$ cat config.mk
export PLATFORM = ihp-sg13g2
export DESIGN_NAME = sobel_calc_flat
export DESIGN_NICKNAME = d
export VERILOG_FILES = /design/src/rtl/sobel_calc_pkg.sv /design/src/rtl/sobel_calc_if.sv /design/src/rtl/sobel_calc_kernel.sv /design/src/rtl/sobel_calc.sv /design/src/flat_wrapper.sv
export SDC_FILE = /design/constraint.sdc
export NUM_CORES = 1
export LEC_CHECK = 0
export ABC_AREA = 0
export BUFFER_PORTS_ARGS = -buffer_cell sg13g2_buf_2
export CAP_MARGIN = 5
export CORE_UTILIZATION = 60
export DETAILED_ROUTE_END_ITERATION = 7
export GPL_TIMING_DRIVEN = 0
export PLACE_DENSITY_LB_ADDON = 0.2
export SYNTH_ARGS = -nofsm -noshare
export SYNTH_HDL_FRONTEND = slang
export SYNTH_SLANG_ARGS = --single-unit
$ cat constraint.sdc
create_clock -name clk -period 2.3 [get_ports clk]
set_input_delay 0.115 -clock clk [delete_from_list [all_inputs] [get_ports clk]]
set_output_delay 0.115 -clock clk [all_outputs]
set_load 0.02 [all_outputs]
$ cat src/rtl/sobel_calc_pkg.sv
// Shared pixel/window types and FSM encoding for the Sobel engine.
package image_pkg;

   localparam int PIXEL_BITS = 4;

   typedef logic [PIXEL_BITS-1:0] pixel_t;
   typedef pixel_t [2:0][2:0] window3_t;

   typedef enum logic [2:0] {
      IDLE,
      GRAD,
      ABS,
      SUM,
      DONE,
      HOLD
   } calc_state_t;

   function automatic logic [6:0] ext7(input pixel_t p);
      return {3'b000, p};
   endfunction

endpackage

$ cat src/rtl/sobel_calc_if.sv
// Window handshake between the image buffer and the Sobel engine.
interface sobel_calc_if;
   import image_pkg::*;

   logic        calc_enable;
   window3_t    window_pixels;
   logic        calc_done;
   logic        result_valid;
   pixel_t      result_pixel;
   logic        edge_flag;
   logic [15:0] window_count;

   modport master (
      output calc_enable,
      output window_pixels,
      input  calc_done,
      input  result_valid,
      input  result_pixel,
      input  edge_flag,
      input  window_count
   );

   modport slave (
      input  calc_enable,
      input  window_pixels,
      output calc_done,
      output result_valid,
      output result_pixel,
      output edge_flag,
      output window_count
   );

endinterface

$ cat src/rtl/sobel_calc_kernel.sv
// Combinational Sobel Gx/Gy over a 3x3 window, 7-bit two's complement.
module sobel_kernel
   import image_pkg::*;
(
   input  window3_t          win_i,
   output logic signed [6:0] gx_o,
   output logic signed [6:0] gy_o
);

   logic [6:0] xp, xn, yp, yn;

   assign xp = ext7(win_i[0][2])
             + (ext7(win_i[1][2]) << 1)
             + ext7(win_i[2][2]);
   assign xn = ext7(win_i[0][0])
             + (ext7(win_i[1][0]) << 1)
             + ext7(win_i[2][0]);
   assign yp = ext7(win_i[2][0])
             + (ext7(win_i[2][1]) << 1)
             + ext7(win_i[2][2]);
   assign yn = ext7(win_i[0][0])
             + (ext7(win_i[0][1]) << 1)
             + ext7(win_i[0][2]);

   // |G| <= 60 on each axis, so the 7-bit difference never wraps
   assign gx_o = xp - xn;
   assign gy_o = yp - yn;

endmodule

$ cat src/rtl/sobel_calc.sv
// Sobel gradient engine: capture, grad, abs, sum/saturate, done pulse.
module sobel_calc
   import image_pkg::*;
#(
   parameter int SHIFT     = 3,
   parameter int THRESHOLD = 32
)
(
   input  logic         clk,
   input  logic         rst,
   sobel_calc_if.slave  bus
);

   localparam logic [7:0] THR8 = 8'(THRESHOLD);

   calc_state_t state_q, state_d;

   window3_t          win_q;
   logic signed [6:0] gx_d, gy_d, gx_q, gy_q;
   logic signed [6:0] gx_n, gy_n;
   logic [5:0]        ax_d, ay_d, ax_q, ay_q;
   logic [6:0]        mag, mag_sh;
   pixel_t            res_d, res_q;
   logic              flag_d, flag_q;
   logic              done_d, done_q;
   logic [15:0]       cnt_d, cnt_q;

   sobel_kernel u_kernel (
      .win_i (win_q),
      .gx_o  (gx_d),
      .gy_o  (gy_d)
   );

   assign gx_n   = -gx_q;
   assign gy_n   = -gy_q;
   assign ax_d   = gx_q[6] ? gx_n[5:0] : gx_q[5:0];
   assign ay_d   = gy_q[6] ? gy_n[5:0] : gy_q[5:0];
   assign mag    = {1'b0, ax_q} + {1'b0, ay_q};
   assign mag_sh = mag >> SHIFT;
   assign res_d  = (mag_sh > 7'd15) ? 4'hF : mag_sh[3:0];
   assign flag_d = ({1'b0, mag} >= THR8);

   always_ff @(posedge clk) begin
      if (rst) state_q <= IDLE;
      else     state_q <= state_d;
   end

   always_comb begin
      state_d = state_q;
      unique case (state_q)
         IDLE:    if (bus.calc_enable) state_d = GRAD;
         GRAD:    state_d = ABS;
         ABS:     state_d = SUM;
         SUM:     state_d = DONE;
         DONE:    state_d = HOLD;
         HOLD:    state_d = IDLE;
         default: state_d = IDLE;
      endcase
   end

   always_comb begin
      done_d = 1'b0;
      cnt_d  = cnt_q;
      if (state_q == DONE) begin
         done_d = 1'b1;
         if (cnt_q != 16'hFFFF) cnt_d = cnt_q + 16'd1;
      end
   end

   always_ff @(posedge clk) begin
      if (rst) begin
         win_q  <= '0;
         gx_q   <= '0;
         gy_q   <= '0;
         ax_q   <= '0;
         ay_q   <= '0;
         res_q  <= '0;
         flag_q <= 1'b0;
         done_q <= 1'b0;
         cnt_q  <= '0;
      end else begin
         if (state_q == IDLE && bus.calc_enable)
            win_q <= bus.window_pixels;
         if (state_q == GRAD) begin
            gx_q <= gx_d;
            gy_q <= gy_d;
         end
         if (state_q == ABS) begin
            ax_q <= ax_d;
            ay_q <= ay_d;
         end
         if (state_q == SUM) begin
            res_q  <= res_d;
            flag_q <= flag_d;
         end
         done_q <= done_d;
         cnt_q  <= cnt_d;
      end
   end

   assign bus.calc_done    = done_q;
   assign bus.result_valid = done_q;
   assign bus.result_pixel = res_q;
   assign bus.edge_flag    = flag_q;
   assign bus.window_count = cnt_q;

endmodule

$ cat src/flat_wrapper.sv
// flat-port wrapper written by rule: the top's interface ports become plain ports
module sobel_calc_flat import image_pkg::*;
#(
   parameter int SHIFT     = 3,
   parameter int THRESHOLD = 32
)
  (clk, rst, bus_calc_enable, bus_window_pixels, bus_calc_done, bus_result_valid, bus_result_pixel, bus_edge_flag, bus_window_count);
  sobel_calc_if bus_i ();
  input  logic clk;
  input  logic rst;
  input wire logic [$bits(bus_i.calc_enable)-1:0] bus_calc_enable;
  input wire logic [$bits(bus_i.window_pixels)-1:0] bus_window_pixels;
  output wire logic [$bits(bus_i.calc_done)-1:0] bus_calc_done;
  output wire logic [$bits(bus_i.result_valid)-1:0] bus_result_valid;
  output wire logic [$bits(bus_i.result_pixel)-1:0] bus_result_pixel;
  output wire logic [$bits(bus_i.edge_flag)-1:0] bus_edge_flag;
  output wire logic [$bits(bus_i.window_count)-1:0] bus_window_count;
  assign bus_i.calc_enable = bus_calc_enable;
  assign bus_i.window_pixels = bus_window_pixels;
  assign bus_calc_done = bus_i.calc_done;
  assign bus_result_valid = bus_i.result_valid;
  assign bus_result_pixel = bus_i.result_pixel;
  assign bus_edge_flag = bus_i.edge_flag;
  assign bus_window_count = bus_i.window_count;
  sobel_calc #(.SHIFT(SHIFT), .THRESHOLD(THRESHOLD)) u_core (.clk(clk), .rst(rst), .bus(bus_i));
endmodule
==> flow_summary.yaml, run 1 <==
sta:
  max-slew-margin-rel: 0.775
  fin_crit_ps: 2190
  holdWs_ps: 41.6
  finalHoldViolCount: 0
  finClkSkew_ps: 9.68
  final-setup-viol-count: 0
  drv_fanout: 1
  tightest_slew_ps: 564
  setup_tns_ps: 0
  drv_slew: 0
  fmax_mhz: 456
  finalCritPeriodShare: 0.954
layout:
  final_nets: 1013
  final_core_util: 0.764
  syn2layout_area_growth_pct: 24.4
  fillers: 750
  antenna_cells: 0
  layout-drive-gt1-share: 0.107
  layout_commonest_cell: "nand2_1"
  final_cell_mix: "nand2_1, a21oi_1, dfrbpq_1, tiehi, nor2_1"
placement:
  dp_hpwl_um: 16000
  globalplace.congestion: 0.486
  numPortBuffers: 56
detailed_routing:
  final_antenna_net_count: 0
  drc_errors: 0
  vias_per_cell: 5.79
  drt_iter0_drc: 421
  routed_wl_um: 20800
  wire_per_inst_um: 21.1
  vias: 5711
  dr.pass1.iters: 6
clock_tree:
  cts_buffers: 17
  htree_levels: 4
  clockBufferDepth: 2
  clock-root-buffer: "buf_4"
  clk_latency_ps: 340
  clkTransAtPathRegs_ps: 40
  cts_tree: "built"
  clock_sinks: 81
min_path:
  hp-class: "in2reg"
  whs_path_depth: 3
critical_path:
  crit_path_end_kind: "register"
  crit_path_max_fanout: 8
  cp.arrival_ps: 2390
  reg2regPathDepth: 13
  worstPathRequired_ps: 2490
  critPathLaunchType: "register"
  path_class: "reg2reg"
grt:
  antenna_found_initial: 0
  overflow: 0
  grt_pass1_vias: 5436
  grt_pass1_wl_um: 33600
  grt_start_max_net_pins: 17
  gr-usage-all-layers: 0.102
run_status:
  outcome: "finished with violations"
  violations: "fanout limit"
floorplan:
  initial_core_util: 0.614
  fp-row-count: 34
  dieWidth_um: 166
  dieArea_sq_mm: 0.0275
  io_pins: 62
  nWellTaps: 0
  core_sq_mm: 0.0167
  die_h_um: 166
synth:
  synth_seq_cells: 81
  syn_avg_cell_area_sq_um: 13.9
  yosysTopAreaCellShare: 0.387
  synth_area_sq_mm: 0.0103
  yosysTopAreaCell: "dfrbpq_1"
  yosysUniqueCellTypes: 35
  yosysSeqAreaShare: 0.387
  synthCells: 739
  ys_warn_count: 1
  yosys-top-cells-area: "dfrbpq_1, xnor2_1, nand2_1, a21oi_1, nor2_1"
power:
  p_per_area_mw_per_mm2: 339
  p_leak_nw: 320
  switching_power_mw: 1.17
  p_clk_frac: 0.220
  peakVddDrop_v: 0.00819
  p_seq_frac: 0.490
  p_comb_frac: 0.290
  power.internal_mw: 3.15
  swShare: 0.271
job:
  cap_violations: 0
==> stage by stage <==
step | area [sq um] | worst slack [ps] | std cells | total power, mW
4_1_cts | 12600 | 3.16 | 976 | 4.28
3_5_place_dp | 11600 | -273 | 907 | 3.27
3_3_place_gp | 11400 | 183 | 875 | 3.20
6_report | 12800 | 105 | 987 | 4.32
2_1_floorplan | 10800 | 370 | 819 | 3.02
5_1_grt | 12800 | -51.5 | 987 | 4.54
==> logic make-up after synthesis <==
| group | count (synthesis) | synth area share |
|---|---|---|
| AND/OR/NAND/NOR | 342 | 0.282 |
| AO/OA/AOI/OAI | 153 | 0.151 |
| XOR/XNOR | 86 | 0.122 |
| flip-flops | 81 | 0.387 |
| buffers and inverters | 75 | 0.0560 |
| multiplexers | 1 | 0.00177 |
| other | 1 | 0.000707 |
==> area by class of cell <==
class / count / area (sq um) / area share
repair buffers: 136 / 1420 / 0.111
clock inverters: 15 / 81.6 / 0.00640
tie cells: 81 / 588 / 0.0461
inverters: 26 / 142 / 0.0111
clock buffers: 17 / 392 / 0.0307
flip-flops and latches: 81 / 3970 / 0.311
multi-input cells: 582 / 5740 / 0.449
plain buffers: 49 / 434 / 0.0340
==> sequential cells by signal (all words and copies together) (netlist names), 3 cells and up <==
register / flops
u_core.state_q: 3
u_core.gy_q: 7
u_core.bus.window_count: 16
u_core.ax_q: 5
u_core.gx_q: 6
u_core.ay_q: 6
u_core.win_q: 32
u_core.bus.result_pixel: 4
==> critical path: stages, from the launching register on <==
cell and delay [ps]:
dfrbpq_1 200, buf_2 100, buf_1 180, o21ai_1 110, a221oi_1 230, xor2_1 190
xnor2_1 110, a221oi_1 190, buf_4 140, buf_2 120, a221oi_1 110, nor3_2 130
a21oi_1 100, nor4_1 140
==> synthesized netlist by cell type <==
cell type,n
nand2_1,119
a21oi_1,81
dfrbpq_1,81
nor2_1,78
xnor2_1,63
buf_1,35
o21ai_1,34
nor3_1,28
inv_1,26
xor2_1,23
a221oi_1,19
and2_1,19
nand3_1,19
nor2b_1,17
a21o_1,10
buf_2,10
or2_1,10
a22oi_1,8
and3_1,8
nand3b_1,8
nor4_1,8
nand2b_1,6
nand4_1,6
and4_1,5
or3_1,5
buf_4,3
and3_2,2
a21oi_2,1
buf_16,1
mux2_1,1
nand2_2,1
nor3_2,1
or2_2,1
or4_1,1
tiehi,1
==> repair_timing <==
action	CTS	global route
setup buffers	5	11
hold endpoints to repair	32	0
hold buffers	32	0
gates resized for setup	1	11
endpoints found under the setup margin	6	8
pin swaps	4	8
==> power groups by stage <==
stage | combinational, mW | clock (mW) | sequential (mW)
floorplan | 0.891 | 0 | 2.12
global placement | 1.06 | 0 | 2.13
detailed placement | 1.13 | 0 | 2.14
CTS | 1.19 | 0.970 | 2.12
global route | 1.38 | 1.03 | 2.13
finish | 1.25 | 0.950 | 2.12
==> worst paths after layout <==
path / startpoint / to / slack (ps)
setup / recovery: u_core.win_q[4] / u_core.gy_q[4] / 110
hold / removal: bus_calc_enable / u_core.state_q[0] / 40
setup reg to reg: u_core.win_q[4] / u_core.gy_q[4] / 110
hold reg to reg: u_core.bus.result_pixel[0] / u_core.bus.result_pixel[0] / 310
==> metal layers <==
| metal | track usage | wire, um | vias up |
|---|---|---|---|
| Metal5 | 0 | 0 | - |
| Metal4 | 0.00427 | 1100 | 0 |
| Metal3 | 0.142 | 8030 | 178 |
| Metal2 | 0.279 | 11700 | 2579 |
| Metal1 | - | - | 2954 |
Note: power is estimated with default switching activity, not from simulation.
==> run 2, diff against run 1 <==
--- a/config.mk
+++ b/config.mk
@@ -8,9 +8,10 @@
 export ABC_AREA = 0
 export BUFFER_PORTS_ARGS = -buffer_cell sg13g2_buf_2
 export CAP_MARGIN = 5
-export CORE_UTILIZATION = 60
+export CORE_UTILIZATION = 50
 export DETAILED_ROUTE_END_ITERATION = 7
 export GPL_TIMING_DRIVEN = 0
+export MAX_ROUTING_LAYER = Metal4
 export PLACE_DENSITY_LB_ADDON = 0.2
 export SYNTH_ARGS = -nofsm -noshare
 export SYNTH_HDL_FRONTEND = slang
==> run 2 against run 1 <==
Register-to-register slack worse by 50 ps. Total power is 15% higher. The run still ends with fanout limit unresolved. Via count is 0.96% lower. Maximum frequency is 2.2% lower. Count of clock-buffer cells in the layout stayed put. Cell area is 2.9% higher. Worst hold slack worse by 33 ps. Clock power is 64% higher. Routed wire length is 3.3% higher. Sequential power hardly changed. Core utilization is 10 points lower.
==> flow_summary.yaml, run 2 (synthesis gave the netlist of run 1 again) <==
detailed_routing:
  drt_iter0_drc: 417
  dr.pass1.iters: 5
  vias_per_cell: 5.70
  routed_wl_um: 21500
  drc_errors: 0
  vias: 5656
  wire_per_inst_um: 21.7
  final_antenna_net_count: 0
grt:
  antenna_found_initial: 0
  grt_pass1_vias: 5541
  overflow: 0
  grt_start_max_net_pins: 17
  gr-usage-all-layers: 0.128
  grt_pass1_wl_um: 34600
layout:
  layout-drive-gt1-share: 0.113
  multi_input_area_sq_mm: 0.00575
  instances_no_fill: 993
  final_cell_mix: "nand2_1, buf_1, dfrbpq_1, tiehi, a21oi_1"
  largest_register: "u_core.win_q"
  fillers: 1018
  final_nets: 1019
  final_core_util: 0.659
  syn2layout_area_growth_pct: 28.0
  regArea_sq_mm: 0.00397
  layout_commonest_cell: "nand2_1"
  antenna_cells: 0
  largest_reg_flops: 32
  design_area_sq_mm: 0.0131
floorplan:
  dieWidth_um: 178
  die_h_um: 178
  dieArea_sq_mm: 0.0318
  nWellTaps: 0
  initial_core_util: 0.515
  core_sq_mm: 0.0199
  io_pins: 62
  fp-row-count: 37
sta:
  drv_fanout: 1
  final-setup-viol-count: 0
  drv_slew: 0
  fmax_mhz: 446
  finalHoldViolCount: 0
  finClkSkew_ps: 7.51
  tightest_slew_ps: 644
  fin_crit_ps: 2240
  max-slew-margin-rel: 0.743
  setup_slack_ps: 57.1
  finalCritPeriodShare: 0.975
clock_tree:
  clk_latency_ps: 300
  clock-root-buffer: "buf_8"
  htree_levels: 4
  cts_buffers: 17
  clockBufferDepth: 2
  clock_sinks: 81
  clkTransAtPathRegs_ps: 30
  cts_tree: "built"
power:
  peakVddDrop_v: 0.0244
  power_mw: 4.99
  p_leak_nw: 502
  p_per_area_mw_per_mm2: 380
critical_path:
  slowest_delay_ps: 280
  crit_path_start: "u_core.win_q[2]"
  reg2regPathDepth: 13
  critPathLaunchType: "register"
  r2r_start: "u_core.win_q[2]"
  crit_path_end_kind: "register"
  crit_slowest_cell: "a221oi_1"
  crit_top_cell: "xnor2_1"
  cp.arrival_ps: 2400
  crit_path_max_fanout: 8
  worstPathCellList: "buf_16, buf_4, xor2_1, buf_2, xnor2_1, xnor2_1, xnor2_1, o21ai_1, a21o_1, nand3_1, a221oi_1, or3_1, a221oi_1"
  path_class: "reg2reg"
  worstPathRequired_ps: 2460
  reg2reg_setup_slack_ps: 60
min_path:
  whs_path_depth: 3
  hp-class: "in2reg"
  worstHoldStart: "bus_window_pixels[24]"
run_status:
  outcome: "finished with violations"
  violations: "fanout limit"
placement:
  dp_hpwl_um: 16300
  numPortBuffers: 56
  globalplace.congestion: 0.616
  dpl.cell_count: 907
  pre_cts_ws_ps: -242
  placed_cell_area_sq_mm: 0.0116
job:
  cap_violations: 0
-- run 2: changes by cell type in the layout (fill, tap and decap cells not counted), sizes merged --
cell and change:
buf +10, dlygate4sd3 -4
-- run 2: critical path: cells and delay by family (launching register included) --
family | cells | cell delay [ps]
AOI/OAI and AO/OA | 4 | 620
buffers and inverters | 3 | 310
and+or+nand+nor | 2 | 320
DFF | 1 | 210
xor gates and xnor gates | 4 | 660
-- run 2: report_power, final --
part | total, mW | internal [mW] | switching (mW)
Combinational | 1.30 | 0.566 | 0.738
Clock | 1.56 | 1.06 | 0.502
Sequential | 2.12 | 2.06 | 0.0583
Total | 4.99 | 3.69 | 1.30
-- run 2: path summary, 6_finish.rpt --
check	end
worst max-delay path	u_core.gx_q[6]
worst min-delay path	u_core.win_q[24]
worst max register to register	u_core.gx_q[6]
worst min register to register	u_core.bus.edge_flag
-- run 2: cell type report --
type	instances	area share
Multi-Input combinational cell	582	0.438
Sequential cell	81	0.302
Timing Repair Buffer	142	0.108
Clock buffer	17	0.0571
Tie cell	81	0.0448
Buffer	49	0.0330
Inverter	26	0.0108
Clock inverter	15	0.00622
-- run 2: per-stage QoR --
step	setup TNS [ps]	hold slack, ps
2_1_floorplan	0	221
3_3_place_gp	0	282
3_5_place_dp	-760	290
4_1_cts	0	1.01
5_1_grt	-200	0.422
6_report	0	8.57
-- run 2: timing repair --
item | in CTS | in global routing
resized for setup | 3 | 14
setup buffers | 5 | 21
endpoints found under the setup margin | 5 | 7
hold endpoints to repair | 27 | 1
hold buffers | 27 | 1
pin swaps | 6 | 17
-- run 2: layer usage --
layer | part of all wire | GRT usage | vias up | wire (um)
Metal5 | 0 | - | - | 0
Metal4 | 0.042 | 0.00256 | 0 | 908
Metal3 | 0.39 | 0.134 | 157 | 8430
Metal2 | 0.57 | 0.248 | 2517 | 12200
Metal1 | - | - | 2982 | -
==> run 3, diff against run 2 <==
--- a/config.mk
+++ b/config.mk
@@ -11,7 +11,6 @@
 export CORE_UTILIZATION = 50
 export DETAILED_ROUTE_END_ITERATION = 7
 export GPL_TIMING_DRIVEN = 0
-export MAX_ROUTING_LAYER = Metal4
 export PLACE_DENSITY_LB_ADDON = 0.2
 export SYNTH_ARGS = -nofsm -noshare
 export SYNTH_HDL_FRONTEND = slang
==> run 3 against run 2 <==
The flow still finishes with violations (fanout limit). Sequential share of layout area about the same. Cell area about the same. Total power about the same. Non-clock buffer count decreased by 1. Sequential cell count unchanged. Core utilization decreased by 0.064 points. First-iteration DRC count decreased by 5.0%. Clock skew increased by 3.4 ps. Combinational power about the same. Clock power about the same. Critical path depth unchanged.
==> flow_summary.yaml, run 3 (synthesis gave the netlist of run 1 again) <==
run_status:
  outcome: "finished with violations"
  violations: "fanout limit"
grt:
  overflow: 0
  antenna_found_initial: 0
  grt_pass1_wl_um: 34500
  gr-usage-all-layers: 0.0927
  grt_pass1_vias: 5520
  grt_start_max_net_pins: 17
critical_path:
  path_class: "reg2reg"
  cp.arrival_ps: 2400
  regToRegEndpoint: "u_core.gx_q[6]"
  critPathLaunchType: "register"
  reg2regPathDepth: 13
  worstPathRequired_ps: 2460
  r2r_start: "u_core.win_q[2]"
  crit_path_max_fanout: 8
  reg2reg_setup_slack_ps: 60
  crit_path_end_kind: "register"
clock_tree:
  cts_tree: "built"
  cts_buffers: 17
  clock-root-buffer: "buf_8"
  htree_levels: 4
  clkTransAtPathRegs_ps: 30
  clock_sinks: 81
  clk_latency_ps: 300
  clockBufferDepth: 2
floorplan:
  core_sq_mm: 0.0199
  die_h_um: 178
  dieWidth_um: 178
  initial_core_util: 0.515
  nWellTaps: 0
  fp-row-count: 37
  io_pins: 62
  dieArea_sq_mm: 0.0318
sta:
  max-slew-margin-rel: 0.756
  fmax_mhz: 446
  tightest_slew_ps: 611
  finClkSkew_ps: 10.9
  setup_slack_ps: 59.3
  final-setup-viol-count: 0
  finalCritPeriodShare: 0.974
  finalHoldViolCount: 0
  drv_fanout: 1
  drv_slew: 0
  fin_crit_ps: 2240
layout:
  layout-drive-gt1-share: 0.113
  final_nets: 1018
  syn2layout_area_growth_pct: 27.9
  layout_commonest_cell: "nand2_1"
  largest_register: "u_core.win_q"
  antenna_cells: 0
  final_core_util: 0.658
  final_cell_mix: "nand2_1, dfrbpq_1, tiehi"
  fillers: 1022
  largest_reg_flops: 32
min_path:
  hp-class: "in2reg"
  hold_path_end: "u_core.win_q[27]"
  whs_path_depth: 3
  worstHoldStart: "bus_window_pixels[27]"
detailed_routing:
  routed_wl_um: 21400
  metal2_length_um: 12100
  wire_per_inst_um: 21.6
  dr.pass1.iters: 5
  drc_errors: 0
  final_antenna_net_count: 0
  metal4_length_um: 976
  highest_layer: "Metal4"
  vias_per_cell: 5.71
  wl_metal3_um: 8390
  drt_iter0_drc: 396
  vias: 5669
power:
  p_seq_frac: 0.425
  p_leak_nw: 502
  swShare: 0.260
  p_per_area_mw_per_mm2: 380
  p_clk_frac: 0.313
  switching_power_mw: 1.30
  peakVddDrop_v: 0.0245
  p_comb_frac: 0.261
  power_mw: 4.99
  power.internal_mw: 3.69
placement:
  pre_cts_ws_ps: -242
  globalplace.congestion: 0.497
  dp_hpwl_um: 16300
  numPortBuffers: 56
job:
  cap_violations: 0
-- run 3: cell types whose count changed in the layout (fill, tap and decap cells not counted), sizes merged --
cell | previous run | this run
buf | 180 | 179
-- run 3: critical path: stages (launching register included) --
cell and delay [ps]:
dfrbpq_1 210, buf_16 90, buf_4 110, xor2_1 120
buf_2 100, xnor2_1 200, xnor2_1 190, xnor2_1 140
o21ai_1 120, a21o_1 150, nand3_1 150, a221oi_1 280
or3_1 180, a221oi_1 70
-- run 3: metrics by stage --
step	area [sq um]	setup TNS, ps	hold WS (ps)	cells
2_1_floorplan	10800	0	221	819
3_3_place_gp	11400	0	282	875
3_5_place_dp	11600	-760	290	907
4_1_cts	12900	0	1.01	971
5_1_grt	13100	-141	1.00	992
6_report	13100	0	8.11	992
-- run 3: area by class of cell --
cell class                 count  area, sq um  share of cell area
buffer                        49          434              0.0330
clock inverter                15         81.6             0.00622
timing repair buffer         141         1410               0.107
tie                           81          588              0.0448
inverter                      26          142              0.0108
multi-input combinational    582         5750               0.438
clock buffer                  17          749              0.0571
sequential                    81         3970               0.302
-- run 3: power by group through the flow --
stage	clock, mW	combinational (mW)	sequential [mW]
2_1_floorplan	0	0.891	2.12
3_3_place_gp	0	1.08	2.13
3_5_place_dp	0	1.14	2.14
4_1_cts	1.59	1.19	2.12
5_1_grt	1.64	1.44	2.13
6_report	1.56	1.30	2.12
-- run 3: what timing repair did --
action / in CTS / in global routing
resized for setup: 3 / 13
pin swaps: 6 / 16
setup buffers: 5 / 20
setup endpoints to repair: 5 / 7
hold endpoints to repair: 27 / 1
hold buffers: 27 / 1
-- run 3: metal layers --
layer   track usage  up-vias
Metal2        0.247     2517
Metal1            -     2976
Metal5            0        -
Metal4      0.00256        0
Metal3        0.134      176
-- run 3: worst max path at each step --
stage,startpoint,endpoint,slack [ps],depth (start not counted)
after floorplan,u_core.win_q[2],u_core.gy_q[5],370,11
after global placement,u_core.win_q[2],u_core.gy_q[5],200,11
after detailed placement,u_core.win_q[2],u_core.gy_q[4],-240,13
after CTS,u_core.win_q[2],u_core.gx_q[6],20,13
after global routing,u_core.win_q[2],u_core.gx_q[6],-90,13
final,u_core.win_q[2],u_core.gx_q[6],60,13
